<file path="src/rtl/alu_seq_exec.sv">
// alu_seq_exec: multi-cycle EX ALU (Start/ALU_Control/A/B/Shamt in; Result/Zero/Overflow/Illegal/Busy/Done out), bit-serial SLL/SRL
module alu_seq_exec #(
  parameter int WIDTH = 32,
  parameter int SHAMT_W = 5
) (
  input  logic               clk,
  input  logic               reset,
  input  logic               Start,
  input  logic [3:0]         ALU_Control,
  input  logic [WIDTH-1:0]   A,
  input  logic [WIDTH-1:0]   B,
  input  logic [SHAMT_W-1:0] Shamt,
  output logic [WIDTH-1:0]   Result,
  output logic               Zero,
  output logic               Overflow,
  output logic               Illegal,
  output logic               Busy,
  output logic               Done
);
  typedef enum logic {IDLE, SHIFT} state_t;
  state_t state, state_n;
  logic [WIDTH-1:0] sreg, sh_next, alu_res, sum, diff;
  logic [SHAMT_W-1:0] cnt;
  logic left, accept, go_shift, last, alu_ovf, bad;
  assign Busy = state == SHIFT;
  always_comb begin
    accept = Start && state == IDLE;
    last = state == SHIFT && cnt == SHAMT_W'(1);
    bad = ALU_Control == 4'd0 || ALU_Control > 4'd9;
    go_shift = (ALU_Control == 4'd3 || ALU_Control == 4'd4) && Shamt != '0;
    sh_next = left ? sreg << 1 : sreg >> 1;
    sum = A + B;
    diff = A - B;
    alu_res = '0;
    alu_ovf = 1'b0;
    case (ALU_Control)
      4'd1: begin
        alu_res = sum;
        alu_ovf = A[WIDTH-1] == B[WIDTH-1] && sum[WIDTH-1] != A[WIDTH-1];
      end
      4'd2: begin
        alu_res = diff;
        alu_ovf = A[WIDTH-1] != B[WIDTH-1] && diff[WIDTH-1] != A[WIDTH-1];
      end
      4'd3, 4'd4: alu_res = B;
      4'd5: alu_res = A & B;
      4'd6: alu_res = A | B;
      4'd7: alu_res = ~(A | B);
      4'd8: alu_res[0] = A < B;
      4'd9: alu_res[0] = $signed(A) < $signed(B);
      default: alu_res = '0;
    endcase
    state_n = accept && go_shift ? SHIFT : last ? IDLE : state;
  end
  always_ff @(posedge clk) begin
    if (reset) begin
      state <= IDLE;
      Result <= '0;
      Zero <= 1'b0;
      Overflow <= 1'b0;
      Illegal <= 1'b0;
      Done <= 1'b0;
      cnt <= '0;
      sreg <= '0;
      left <= 1'b0;
    end else begin
      state <= state_n;
      Done <= (accept && !go_shift) || last;
      if (accept && go_shift) begin
        sreg <= B;
        cnt <= Shamt;
        left <= ALU_Control == 4'd3;
      end else if (state == SHIFT) begin
        sreg <= sh_next;
        cnt <= cnt - SHAMT_W'(1);
        if (last) begin
          Result <= sh_next;
          Zero <= sh_next == '0;
          Overflow <= 1'b0;
          Illegal <= 1'b0;
        end
      end else if (accept) begin
        Result <= alu_res;
        Zero <= alu_res == '0;
        Overflow <= alu_ovf;
        Illegal <= bad;
      end
    end
  end
endmodule

</file>
<file path="config.mk">
export PLATFORM = ihp-sg13g2
export DESIGN_NAME = alu_seq_exec
export DESIGN_NICKNAME = d
export VERILOG_FILES = /design/src/rtl/alu_seq_exec.sv
export SDC_FILE = /design/constraint.sdc
export NUM_CORES = 1
export LEC_CHECK = 0
export BUFFER_PORTS_ARGS = -buffer_cell sg13g2_buf_2
export CAP_MARGIN = 20
export CORE_UTILIZATION = 30
export CTS_CLUSTER_SIZE = 8
export DETAILED_ROUTE_END_ITERATION = 10
export GPL_ROUTABILITY_DRIVEN = 0
export GPL_TIMING_DRIVEN = 0
export PLACE_DENSITY_LB_ADDON = 0.08
export RECOVER_POWER = 100
export SLEW_MARGIN = 0
export SYNTH_ARGS = -nofsm -noshare
export SYNTH_HDL_FRONTEND = slang
export SYNTH_SLANG_ARGS = --single-unit
</file>
<file path="constraint.sdc">
create_clock -name clk -period 2.96 [get_ports clk]
set_input_delay 0.444 -clock clk [delete_from_list [all_inputs] [get_ports clk]]
set_output_delay 0.444 -clock clk [all_outputs]
set_load 0.1 [all_outputs]
</file>
* Word-level counts from Yosys, hierarchy flattened *
Index checks and enable logic that the tools add are counted.

word-level totals
  output and inout bits = 37
  input port bits = 76
  flip-flop bits (word level) = 75
  logic and storage cells = 75

operators by class
  mux-type cells = 20
  magnitude comparators = 3
  eq/ne operators = 15
  add/sub/neg operators = 3
  reduce and logical (&&, ||, !) cells = 20
  bitwise logic cells = 5

operators with widths
  operator             count
  $mux 32              6
  $pmux 31 s6          1
  $logic_not 32->1     2
  $lt 32x32->1         2
  $add 32x32->32       1
  $and 32x32->32       1
  $not 32->32          1
  $or 32x32->32        1
  $sub 32x32->32       1
  $eq 4x3->1 const B   4
  $mux 5               2
  $mux 1               9
  $eq 4x2->1 const B   2
  $eq 4x4->1 const B   2
  $pmux 1 s8           1
  $logic_and 1x1->1    7
  $reduce_bool 2->1    3
  $eq 5x1->1 const B   1
  $reduce_bool 5->1    1
  $sub 5x1->5 const B  1
  $eq 4x1->1 const B   1
  $gt 4x4->1 const B   1
  $logic_not 4->1      1
  $logic_or 1x1->1     3
  8 further kinds      11

* Longest topological paths before layout *
Gate-level depths: netlist (run 1).

  word-level depth = 6
  depth in mapped cells = 20
  gate-level depth less buffers = 16

* Least setup slack after synthesis (run 1) *
Ideal clock, no wire load.

  path kind = input to register
  start = input A[0]
  end = register Zero
  setup slack = 230 ps
  setup time = 129 ps
  buffers on the path = 3
  data required time = 2831 ps
  arrival time = 2601 ps
  stages on the path = 18
  cell sequence = nand2b_1 > a221oi_1 > nand4_1 > buf_4 > nand4_1 > and4_1 > buf_4 > a221oi_1 > o21ai_1 > and4_1 > buf_4 > a221oi_1 > nor3_2 > a21oi_2 > xnor2_1 > a221oi_1 > nand4_1 > o21ai_1

between the ends
  longest elaborated chain between the ends = 6
  elaborated cells on any way between the ends = 12
  those cells by class = 2 x add/sub; 2 x order compare; 4 x mux; 3 x bitwise; 1 x reduce/logical

RTL lines
  what                                                    RTL line  source
  from (decl)                                             10        input logic [WIDTH-1:0] A,
  branches (longest 3 deep; another with $sub 32x32->32)  --
  $logic_not 32->1 (*)                                    84        Zero <= alu_res == '0;
  $mux 1 (*)                                              82        end else if (accept) begin
  $mux 1 (*)                                              73        end else if (state == SHIFT) begin
  to (signal assigned)                                    59        Zero <= 1'b0;
  to (signal assigned)                                    78        Zero <= sh_next == '0;
  to (signal assigned)                                    84
  to (decl)                                               14        output logic Zero,

Every way passes the cells marked *. The select of a mux whose other input is x is not followed.
A chain may end at the register's enable or synchronous reset.

* Worst setup path after layout (run 1) *
Same ends and word-level chain as after synthesis.

==> results of run 1 <==
-- area by class of cell --
class                   instances  area, um2  area share [%]
multi-input cells            1166      11430           54.26
flip-flops and latches         75       3674           17.44
plain buffers                 153       1755           8.326
clock buffers                  17      749.3           3.556
inverters                      87      482.6           2.290
clock inverters                 5      27.22          0.1292
tie cells                      75      544.3           2.583
repair buffers                269       2406           11.42
-- layer usage --
metal | wire [um] | up-vias | GRT usage, % | share of wire [%]
Metal5 | 43 | - | 0 | 0.068
Metal2 | 30720 | 5737 | 25.57 | 49
Metal4 | 3043 | 8 | 0.1644 | 4.8
Metal1 | - | 5909 | - | -
Metal3 | 29450 | 459 | 17.94 | 47
-- worst min-delay path by stage --
| stage | from | endpoint | slack (ns) |
|---|---|---|---|
| 3_3_place_gp | Illegal | Illegal | 0.29 |
| 6_report | Result[1] | Result[1] | 0.30 |
| 5_1_grt | Result[0] | Result[0] | 0.32 |
| 4_1_cts | Result[1] | Result[1] | 0.31 |
| 3_5_place_dp | Result[1] | Result[1] | 0.30 |
| 2_1_floorplan | cnt[4] | cnt[4] | 0.29 |
-- worst min-delay path, stage by stage (launching register included) --
cell and delay, ns:
dfrbpq_1 0.18, nand2_1 0.03, a21oi_1 0.05
-- stage by stage --
| step | instance area (um2) | total power, mW | TNS (ns) | hold slack (ns) | util [%] |
|---|---|---|---|---|---|
| 2_1_floorplan | 17650 | 2.216 | 0 | 0.2893 | - |
| 3_5_place_dp | 19030 | 2.533 | -6.061 | 0.2989 | 34.11 |
| 5_1_grt | 21070 | 3.981 | -0.7848 | 0.3154 | 37.77 |
| 3_3_place_gp | 18200 | 2.492 | -3.950 | 0.2887 | 32.62 |
| 6_report | 21070 | 3.824 | -0.1689 | 0.2999 | 37.77 |
| 4_1_cts | 20590 | 3.783 | -0.1168 | 0.3066 | 36.90 |
-- power by group through the flow --
stage	logic [mW]	registers, mW	clock network [mW]
after floorplan	0.619	1.60	0
after global placement	1.01	1.49	0
after detailed placement	1.05	1.49	0
after CTS	1.10	1.48	1.21
after global routing	1.25	1.48	1.26
final	1.15	1.47	1.20
-- registers in the layout, summed over array words and instances (netlist names) --
name / flops
Result: 32
Illegal: 1
Done: 1
Busy: 1
left: 1
Zero: 1
cnt: 5
Overflow: 1
sreg: 32
-- what timing repair did --
action                                  CTS  global route
setup buffers                            69            31
resized for setup                        54            67
endpoints found under the setup margin    8             6
hold endpoints to repair                  0             0
pin swaps                                54            60
-- layout by cell type, fill, tap and decap left out, types with 49 or more instances in the layout --
cell type    n
nand3_1     74
a22oi_1     49
a21oi_1    128
buf_2       61
inv_1       87
nand2_1    170
tiehi       75
o21ai_1    265
buf_1      302
dfrbpq_1    75
nor2_1     124
-- logic make-up after synthesis --
logic type,synth area share (%)
simple gates,27.91
compound gates,29.96
buf+inv,12.27
flops,21.48
xor+xnor,6.109
mux,2.227
other cells,0.04243
==> metrics.log, run 1 <==
[metrics] placed wire-length estimate after detailed placement: 52.07 mm
[metrics] library cell appearing most often on the critical path: buf_1
[metrics] worst min-delay path class: reg -> reg
[metrics] number of ports placed on the die boundary: 113
[metrics] required time worst endpoint: 3.12 ns
[metrics] status: complete, but fails checks
[metrics] maximum vdd drop: 7.369 mV
[metrics] NetSw: 1.148 mW
[metrics] maximum single-stage delay on the critical path: 0.27 ns
[metrics] FF-to-FF path depth: 16
[metrics] antenna violations before repair: 0
[metrics] Post-Route Skew: about 0.032 ns
[metrics] max-capacitance violation count: 0
[metrics] part of the cycle the worst path needs: 103.3%
[metrics] endpoint of the worst register-to-register path: Zero
[metrics] number of warning messages in the yosys log: 1
[metrics] main area contributors after synthesis: dfrbpq_1, o21ai_1, nand2_1
[metrics] P_leak: 2241 nW
[metrics] clock tree from TritonCTS: done
[metrics] number of vias after detailed routing: about 12k
[metrics] Primary FF master, synth: dfrbpq_1
[metrics] Die Area: 0.07497 mm2
[metrics] number of DRC markers in iteration 0: roughly 940
[metrics] setup slack at placement: -1.027 ns
[metrics] n_taps: 0
[metrics] initial core utilization: 30.66%
[metrics] sequential fraction of design power: 38.5%
[metrics] Die X-Extent: 273.8 um
[metrics] count of unique library cells instantiated by Yosys: 39
[metrics] clock slew at the register clock pins of the worst setup and hold paths: 0.03 ns
[metrics] leading area contributor after synthesis: dfrbpq_1
[metrics] startpoint of the most critical setup path: A[0]
[metrics] top cell type's share of synthesized area: 21.48%
[metrics] relative contribution of combinational cells to total power: 30.0%
[metrics] worst-case register-to-register setup slack: 0.20 ns
[metrics] Min Clock Period, post-route: roughly 3 ns
[metrics] Worst Tran Pin Value: 0.4317 ns
[metrics] deepest level of the CTS H-tree: 4
[metrics] cell-internal power: 2.674 mW
[metrics] detailed-routing iteration count for the pre-antenna-repair pass: 6
[metrics] sort of element at the start of the critical path: primary input
[metrics] clock network latency to the later pin of the worst-skew pair: 0.32 ns
[metrics] number of buffers on the longest clock path: 2
[metrics] beginning of the worst register-to-register path: Busy
[metrics] die extent in y: 273.8 um
[metrics] proportion of layout cells with a drive suffix above 1: a little under a tenth
[metrics] final net count: approximately 1.9k
[metrics] per-cell routed wire length: approximately 34 um
[metrics] global-route wire length before repair: 90.36 mm
[metrics] sequential share of the synthesized area: a little over a fifth
[metrics] Final Non-Filler Cells: 1847
[metrics] mean instance size in the synthesized netlist: about 12 um2
[metrics] post-detailed-routing wire length: about 63 mm
[metrics] vias per cell: 6.558
[metrics] fill cell count: 3864
[metrics] pins over their fanout limit: 1
[metrics] final setup violation count: 2
[metrics] Max stage delay cell, worst path: nand4_1
[metrics] Num CTS Buffers: 17
[metrics] number of endpoints with negative hold slack in the final report: 0
[metrics] worst setup path end: Zero
[metrics] total of flip-flops plus latches after synthesis: 75
[metrics] Worst EP arrival: 3.21 ns
[metrics] final slew viol count: 0
[metrics] area of the core region: 0.05580 mm2
[metrics] instance count along the most critical hold path: 2
[metrics] Port Buf Inserts: 61
[metrics] GRT Resource Usage Total: 10.73%
[metrics] clk root buf: buf_8
[metrics] number of antenna diodes: 0
[metrics] Critical Path Fanout Max: 3
[metrics] critical path class: in -> reg
[metrics] final critical-path setup slack: -0.09742 ns
[metrics] logic depth of the worst setup path including buffers: 22
[metrics] category of the worst setup path capture point: flip-flop
[metrics] setup repair after global routing missed its margin: yes
[metrics] highest attainable clock frequency: 327.1 MHz
[metrics] leading cell type by number of instances after synthesis: o21ai_1
[metrics] largest net degree at the start of global routing: 17
[metrics] fraction of power spent switching nets: 30.01%
[metrics] synthesized instance count: 1484
[metrics] area growth from synthesis to layout: 23.17%
[metrics] clock power share: roughly a third
[metrics] residual antenna-violating net count after detailed routing: 0
[metrics] final global-route overflow total: 0
[metrics] Largest delay share family, worst path: simple AND/OR/NAND/NOR gates
[metrics] # DRC: 0
[metrics] total power density per cell area: 181.5 mW/mm2
[metrics] combined area of all synthesized cells: 0.01711 mm2
[metrics] number of buffer and inverter instances along the worst setup path: 8
[metrics] violated checks: fanout limit, setup timing
[metrics] sequence of cells on the critical path: buf_8 -> nand2b_2 -> a221oi_1 -> buf_1 -> buf_1 -> buf_1 -> buf_1 -> buf_1 -> buf_1 -> buf_1 -> nand3_1 -> xor2_1 -> nor2_1 -> a221oi_1 -> nand4_1 -> nor4_2 -> nand4_1 -> nor4_2 -> nand4_1 -> nor2_1 -> nand4_1 -> o21ai_1
[metrics] hold buffers post-CTS: 0
[metrics] commonest cells in the synthesized netlist: o21ai_1, nand2_1, a21oi_1
[metrics] Sinks on Clock Net: 75
[metrics] num rows: 62
[metrics] dpl cells: 1734
[metrics] vias in the first global route: 11.57k
[metrics] relative slew slack: 82.78%
No activity file was read; power rests on OpenSTA's default activity.
==> run 2, diff against run 1 <==
--- a/config.mk
+++ b/config.mk
@@ -8,4 +8,5 @@
 export BUFFER_PORTS_ARGS = -buffer_cell sg13g2_buf_2
 export CAP_MARGIN = 20
+export CORE_MARGIN = 30
 export CORE_UTILIZATION = 30
 export CTS_CLUSTER_SIZE = 8
==> constraint.sdc (replaced) <==
create_clock -name clk -period 2.96 [get_ports clk]
set_input_delay 0.296 -clock clk [delete_from_list [all_inputs] [get_ports clk]]
set_output_delay 0.296 -clock clk [all_outputs]
set_load 0.1 [all_outputs]
==> run 2 against run 1 <==
- the flow still finishes with violations (fanout limit, setup timing)
- non-clock buffer count is 6 lower
- critical path depth is 4 higher
- setup slack worse by 0.0038 ns
- sequential power hardly changed
- final area is 1.2% lower
- largest power group unchanged
- highest routed layer unchanged
==> metrics.log, run 2 (same netlist as run 1, synthesis figures left out) <==
[metrics] status: complete, but fails checks
[metrics] violated checks: fanout limit, setup timing
[metrics] deepest level of the CTS H-tree: 4 (unchanged)
[metrics] part of the cycle the worst path needs: 103.4% (+0.13 points)
[metrics] Worst EP arrival: 3.22 ns (about the same)
[metrics] proportion of layout cells with a drive suffix above 1: 8.474% (-0.84 points)
[metrics] final net count: 1914 (-0.31%)
[metrics] largest net degree at the start of global routing: 17 (unchanged)
[metrics] number of endpoints with negative hold slack in the final report: 0 (unchanged)
[metrics] antenna violations before repair: 0 (unchanged)
[metrics] Port Buf Inserts: 61 (unchanged)
[metrics] commonest cells after routing, fill and taps aside: buf_1, o21ai_1, nand2_1
[metrics] setup repair after global routing missed its margin: yes
[metrics] residual antenna-violating net count after detailed routing: 0 (unchanged)
[metrics] number of buffers on the longest clock path: 2 (unchanged)
[metrics] Final Non-Filler Cells: 1841 (-0.32%)
[metrics] max-capacitance violation count: 0 (unchanged)
[metrics] global-route wire length before repair: 91.43 mm (+1.2%)
[metrics] number of vias after detailed routing: 11.94k (-1.4%)
[metrics] worst min-delay path class: in -> reg
[metrics] highest attainable clock frequency: 326.7 MHz (-0.13%)
[metrics] sort of element at the start of the critical path: primary input
[metrics] placed wire-length estimate after detailed placement: 53.23 mm (+2.2%)
[metrics] Worst Tran Pin Value: 0.6682 ns (+0.2365 ns)
[metrics] Largest regs: Result: 32 flops, sreg: 32 flops, cnt: 5 flops
[metrics] Die X-Extent: 298.8 um (+9.1%)
[metrics] number of ports placed on the die boundary: 113 (unchanged)
[metrics] Min Clock Period, post-route: 3.061 ns (+0.003830 ns)
[metrics] final critical-path setup slack: -0.1013 ns (-0.003829 ns)
[metrics] P_leak: 2308 nW (+3.0%)
[metrics] relative slew slack: 73.35% (-9.4 points)
[metrics] clock tree from TritonCTS: done
[metrics] Num CTS Buffers: 17 (unchanged)
[metrics] Post-Route Skew: 0.003167 ns (-0.02851 ns)
[metrics] dpl cells: 1734 (unchanged)
[metrics] total power density per cell area: 181.8 mW/mm2 (+0.18%)
[metrics] area of the core region: 0.05681 mm2 (+1.8%)
[metrics] vias per cell: 6.485 (-1.1%)
[metrics] final slew viol count: 0 (unchanged)
[metrics] category of the worst setup path capture point: flip-flop
[metrics] die extent in y: 298.8 um (+9.1%)
[metrics] fill cell count: 3966 (+2.6%)
[metrics] clock slew at the register clock pins of the worst setup and hold paths: 0.03 ns (about the same)
[metrics] final sum of negative setup slack: -0.1707 ns (-0.001792 ns)
[metrics] pins over their fanout limit: 1 (unchanged)
[metrics] clock network latency to the later pin of the worst-skew pair: 0.30 ns (-0.02 ns)
[metrics] Sinks on Clock Net: 75 (unchanged)
[metrics] clk root buf: buf_8
[metrics] Die Area: 0.08928 mm2 (+19%)
[metrics] final setup violation count: 2 (unchanged)
[metrics] most common cell after layout, fill and taps aside: buf_1
[metrics] required time worst endpoint: 3.12 ns (about the same)
[metrics] post-route cell area: 0.02082 mm2 (-1.2%)
[metrics] n_taps: 0 (unchanged)
[metrics] GRT Resource Usage Total: 9.199% (-1.5 points)
[metrics] detailed-routing iteration count for the pre-antenna-repair pass: 5 (-1)
[metrics] num rows: 63 (+1.6%)
[metrics] number of antenna diodes: 0 (unchanged)
[metrics] critical path class: in -> reg
[metrics] area growth from synthesis to layout: 21.71%
[metrics] post-detailed-routing wire length: 64.45 mm (+1.9%)
[metrics] final global-route overflow total: 0 (unchanged)
[metrics] total cell area at the placement stage: 0.01903 mm2 (unchanged)
[metrics] setup slack at placement: -0.7994 ns (+0.2280 ns)
[metrics] per-cell routed wire length: 35.01 um (+2.2%)
[metrics] number of DRC markers in iteration 0: 865 (-7.7%)
[metrics] maximum vdd drop: 4.716 mV (-36%)
[metrics] # DRC: 0 (unchanged)
[metrics] Critical Path Fanout Max: 8 (+5)
[metrics] vias in the first global route: 11.82k (+2.2%)
[metrics] hold buffers post-CTS: 0 (unchanged)
[metrics] initial core utilization: 30.11% (-0.55 points)
## run 2: cell types whose count changed in the layout (fill, tap and decap cells not counted), sizes merged
cell / previous run / this run
buf: 438 / 432
## run 2: cell type report
class / count / area [um2] / area share [%]
Buffer: 152 / 1660 / 7.973
Clock buffer: 17 / 749.3 / 3.599
Clock inverter: 5 / 27.22 / 0.1307
Inverter: 87 / 484.4 / 2.327
Multi-Input combinational cell: 1166 / 11430 / 54.91
Sequential cell: 75 / 3674 / 17.65
Tie cell: 75 / 544.3 / 2.614
Timing Repair Buffer: 264 / 2250 / 10.81
## run 2: final timing paths
path | startpoint | slack (ns) | depth (start not counted) | end
worst min-delay path | Shamt[0] | 0.19 | 3 | cnt[0]
worst max register to register | Busy | 0.08 | 16 | Zero
worst max-delay path | A[10] | -0.10 | 26 | Result[28]
worst min register to register | Result[0] | 0.29 | 2 | Result[0]
## run 2: repair_timing
item	4_1_cts	5_1_grt
resized for setup	37	45
setup buffers	57	33
setup endpoints to repair	6	7
gates cloned	0	0
pin swaps	50	33
## run 2: metal layers
layer / wire [um] / GRT usage, % / share of wire [%] / up-vias
Metal1: - / - / - / 5879
Metal2: 31230 / 21.37 / 48 / 5650
Metal3: 30240 / 15.77 / 47 / 397
Metal4: 2828 / 0.1002 / 4.4 / 12
Metal5: 150 / 0.04614 / 0.23 / -
## run 2: power breakdown
part	internal, mW	total (mW)	switching [mW]
clock network	0.813	1.18	0.365
registers	1.45	1.47	0.0264
logic	0.401	1.13	0.733
total	2.66	3.79	1.12
## run 2: through the flow
stage | utilization [%] | power (mW) | hold slack (ns)
floorplan | - | 2.216 | 0.2893
global placement | 32.03 | 2.495 | 0.2900
detailed placement | 33.50 | 2.534 | 0.2942
CTS | 35.85 | 3.765 | 0.1721
global route | 36.65 | 3.948 | 0.1721
finish | 36.65 | 3.786 | 0.1937
## run 2: critical path: stages
cell,delay [ns]
buf_16,0.06
buf_8,0.08
xnor2_1,0.14
buf_2,0.12
nor4_2,0.14
nand3b_1,0.18
a221oi_1,0.19
or4_1,0.16
and4_1,0.19
a21o_1,0.17
nand4_1,0.15
and4_1,0.13
a21o_1,0.14
xnor2_1,0.11
a221oi_1,0.21
buf_1,0.11
buf_1,0.06
buf_1,0.06
buf_1,0.06
buf_1,0.07
buf_1,0.06
buf_1,0.07
buf_1,0.07
buf_1,0.07
buf_1,0.07
a21oi_1,0.05
==> run 3, diff against run 2 <==
- BUFFER_PORTS_ARGS: -buffer_cell sg13g2_buf_2 -> not set
- DONT_BUFFER_PORTS: not set -> 1
- SLEW_MARGIN: 0 -> not set
==> run 3 against run 2 <==
- the flow finishes with violations (fanout limit)
- critical endpoint is now Zero
- setup slack gained 0.13 ns
- utilization shrank 0.90 points
- via count shrank 2.1%
- largest power group unchanged
- critical path type unchanged
- wire length shrank 1.0%
- hold slack lost 0.072 ns
- highest routed layer unchanged
==> metrics.log, run 3 (same netlist as run 1, synthesis figures left out) <==
[metrics] # DRC: 0 (unchanged)
[metrics] violated checks: fanout limit
[metrics] GRT Resource Usage Total: 9.138% (-0.061 points)
[metrics] sequence of cells on the critical path: buf_16 -> buf_16 -> a22oi_1 -> or4_1 -> a21o_2 -> a221oi_1 -> or4_1 -> nand4_1 -> and2_1 -> nor4_2 -> buf_1 -> nor2_2 -> nand3_1 -> nand3b_1 -> a221oi_1 -> nand4_1 -> nor2_1 -> nand4_1 -> o21ai_1
[metrics] Num CTS Buffers: 17 (unchanged)
[metrics] proportion of layout cells with a drive suffix above 1: 8.437% (-0.037 points)
[metrics] total power of the final layout: 3.753 mW (-0.87%)
[metrics] tightest hold margin: 0.1213 ns (-0.07235 ns)
[metrics] max-capacitance violation count: 0 (unchanged)
[metrics] per-cell routed wire length: 36.11 um (+3.2%)
[metrics] category of the worst setup path capture point: flip-flop
[metrics] n_taps: 0 (unchanged)
[metrics] num rows: 63 (unchanged)
[metrics] clock tree from TritonCTS: done
[metrics] number of DRC markers in iteration 0: 692 (-20%)
[metrics] number of endpoints with negative hold slack in the final report: 0 (unchanged)
[metrics] most common cell after layout, fill and taps aside: o21ai_1
[metrics] die extent in y: 298.8 um (unchanged)
[metrics] number of antenna diodes: 0 (unchanged)
[metrics] clock power share: 31.5% (+0.3 points)
[metrics] relative contribution of combinational cells to total power: 25.7% (-4.3 points)
[metrics] Max stage delay cell, worst path: or4_1
[metrics] initial core utilization: 30.11% (unchanged)
[metrics] library cell appearing most often on the critical path: nand4_1
[metrics] NetSw: 1.109 mW (-1.4%)
[metrics] setup repair after global routing missed its margin: yes
[metrics] worst min-delay path class: in -> reg
[metrics] relative slew slack: 79.66% (+6.3 points)
[metrics] maximum vdd drop: 5.464 mV (+16%)
[metrics] Worst Tran Pin Value: 0.5101 ns (-0.1582 ns)
[metrics] WL Metal2: 30.87 mm (-1.1%)
[metrics] total power density per cell area: 184.8 mW/mm2 (+1.6%)
[metrics] total cell area at the placement stage: 0.01848 mm2 (-2.9%)
[metrics] sort of element at the start of the critical path: primary input
[metrics] global-route wire length before repair: 90.30 mm (-1.2%)
[metrics] post-detailed-routing wire length: 63.78 mm (-1.0%)
[metrics] detailed-routing iteration count for the pre-antenna-repair pass: 5 (unchanged)
[metrics] deepest level of the CTS H-tree: 4 (unchanged)
[metrics] commonest cells after routing, fill and taps aside: o21ai_1, buf_1, nand2_1
[metrics] Worst EP arrival: 3.09 ns (-0.13 ns)
[metrics] final slew viol count: 0 (unchanged)
[metrics] final net count: 1839 (-3.9%)
[metrics] area growth from synthesis to layout: 18.73%
[metrics] highest attainable clock frequency: 341.5 MHz (+4.5%)
[metrics] Metal3 WL post-DR: 30.16 mm (-0.28%)
[metrics] Port Buf Inserts: 0 (-100%)
[metrics] required time worst endpoint: 3.12 ns (about the same)
[metrics] part of the cycle the worst path needs: 98.93% (-4.5 points)
[metrics] placed wire-length estimate after detailed placement: 53.24 mm (about the same)
[metrics] status: complete, but fails checks
[metrics] final global-route overflow total: 0 (unchanged)
[metrics] area of the core region: 0.05681 mm2 (unchanged)
[metrics] Die X-Extent: 298.8 um (unchanged)
[metrics] Critical Path Fanout Max: 7 (-1)
[metrics] clock slew at the register clock pins of the worst setup and hold paths: 0.03 ns (about the same)
[metrics] pins over their fanout limit: 1 (unchanged)
[metrics] Min Clock Period, post-route: 2.928 ns (-0.1330 ns)
[metrics] cell-internal power: 2.642 mW (-0.66%)
[metrics] number of vias after detailed routing: 11.69k (-2.1%)
[metrics] number of ports placed on the die boundary: 113 (unchanged)
[metrics] residual antenna-violating net count after detailed routing: 0 (unchanged)
[metrics] WL Metal4: 2.686 mm (-5.0%)
[metrics] clock network latency to the later pin of the worst-skew pair: 0.30 ns (about the same)
[metrics] sequential fraction of design power: 42.8% (+3.9 points)
[metrics] largest net degree at the start of global routing: 17 (unchanged)
[metrics] final setup violation count: 0 (-2)
[metrics] Post-Route Skew: 0.006763 ns (+0.003596 ns)
[metrics] antenna violations before repair: 0 (unchanged)
[metrics] P_leak: 2343 nW (+1.5%)
[metrics] number of buffers on the longest clock path: 2 (unchanged)
[metrics] clk root buf: buf_8
[metrics] vias per cell: 6.619 (+2.1%)
[metrics] Largest delay share family, worst path: simple AND/OR/NAND/NOR gates
[metrics] fraction of power spent switching nets: 29.54% (-0.15 points)
[metrics] critical path class: in -> reg
[metrics] number of buffer and inverter instances along the worst setup path: 3 (-10)
[metrics] Die Area: 0.08928 mm2 (unchanged)
[metrics] maximum single-stage delay on the critical path: 0.27 ns (+0.06 ns)
[metrics] vias in the first global route: 11.46k (-3.0%)
[metrics] post-route cell area: 0.02031 mm2 (-2.4%)
[metrics] Sinks on Clock Net: 75 (unchanged)
[metrics] Largest regs: Result: 32 flops, sreg: 32 flops, cnt: 5 flops
[run 3: per-stage QoR]
| step | setup WS [ns] | instances | TNS, ns | util [%] |
|---|---|---|---|---|
| final | 0.03177 | 1766 | 0 | 35.75 |
| after global routing | -0.1318 | 1766 | -0.2369 | 35.75 |
| after CTS | 0.0004743 | 1743 | 0 | 34.78 |
| after detailed placement | -0.8478 | 1673 | -3.691 | 32.53 |
| after global placement | -0.5876 | 1558 | -1.459 | 31.06 |
| after floorplan | 0.3780 | 1558 | 0 | - |
[run 3: area by class of cell]
cell class | count | area, um2
buffer | 152 | 1673
clock buffer | 17 | 749.3
clock inverter | 5 | 27.22
fill | 3951 | 36500
inverter | 87 | 488.1
multi-input combinational | 1166 | 11450
sequential | 75 | 3676
tie | 75 | 544.3
timing repair buffer | 189 | 1709
[run 3: path summary, 6_finish.rpt]
check / from / to / slack (ns) / cells after the start
setup reg to reg: Busy / Zero / 0.10 / 16
setup / recovery: B[1] / Zero / 0.03 / 19
hold / removal: Shamt[0] / cnt[0] / 0.12 / 2
hold reg to reg: cnt[4] / cnt[4] / 0.33 / 2
[run 3: what timing repair did]
action | 4_1_cts | 5_1_grt
setup endpoints to repair | 5 | 5
setup buffers | 50 | 31
gates resized for setup | 35 | 68
hold buffers | 0 | 0
pin swaps | 40 | 50
[run 3: worst register-to-register path, stage by stage (launching register included)]
cell	delay [ns]
dfrbpq_2	0.34
buf_8	0.16
inv_1	0.04
nor4_1	0.11
nand3b_1	0.11
buf_1	0.13
and2_1	0.14
nand2b_1	0.07
and4_1	0.17
nand4_1	0.19
nor4_2	0.23
nand4_1	0.18
nor4_2	0.21
nand4_1	0.19
nor2_1	0.09
nand4_1	0.23
o21ai_1	0.14
[run 3: routing by layer]
layer	vias to the layer above	part of all wire [%]	track usage [%]
Metal5	-	0.10	0
Metal4	4	4.2	0.2195
Metal3	353	47	15.57
Metal2	5602	48	21.29
Metal1	5730	-	-
[run 3: power groups by stage]
stage	Sequential, mW	Clock [mW]	Combinational, mW
6_report	1.61	1.18	0.965
5_1_grt	1.61	1.23	1.06
4_1_cts	1.61	1.20	0.915
3_5_place_dp	1.62	0	0.873
3_3_place_gp	1.62	0	0.835
2_1_floorplan	1.60	0	0.619
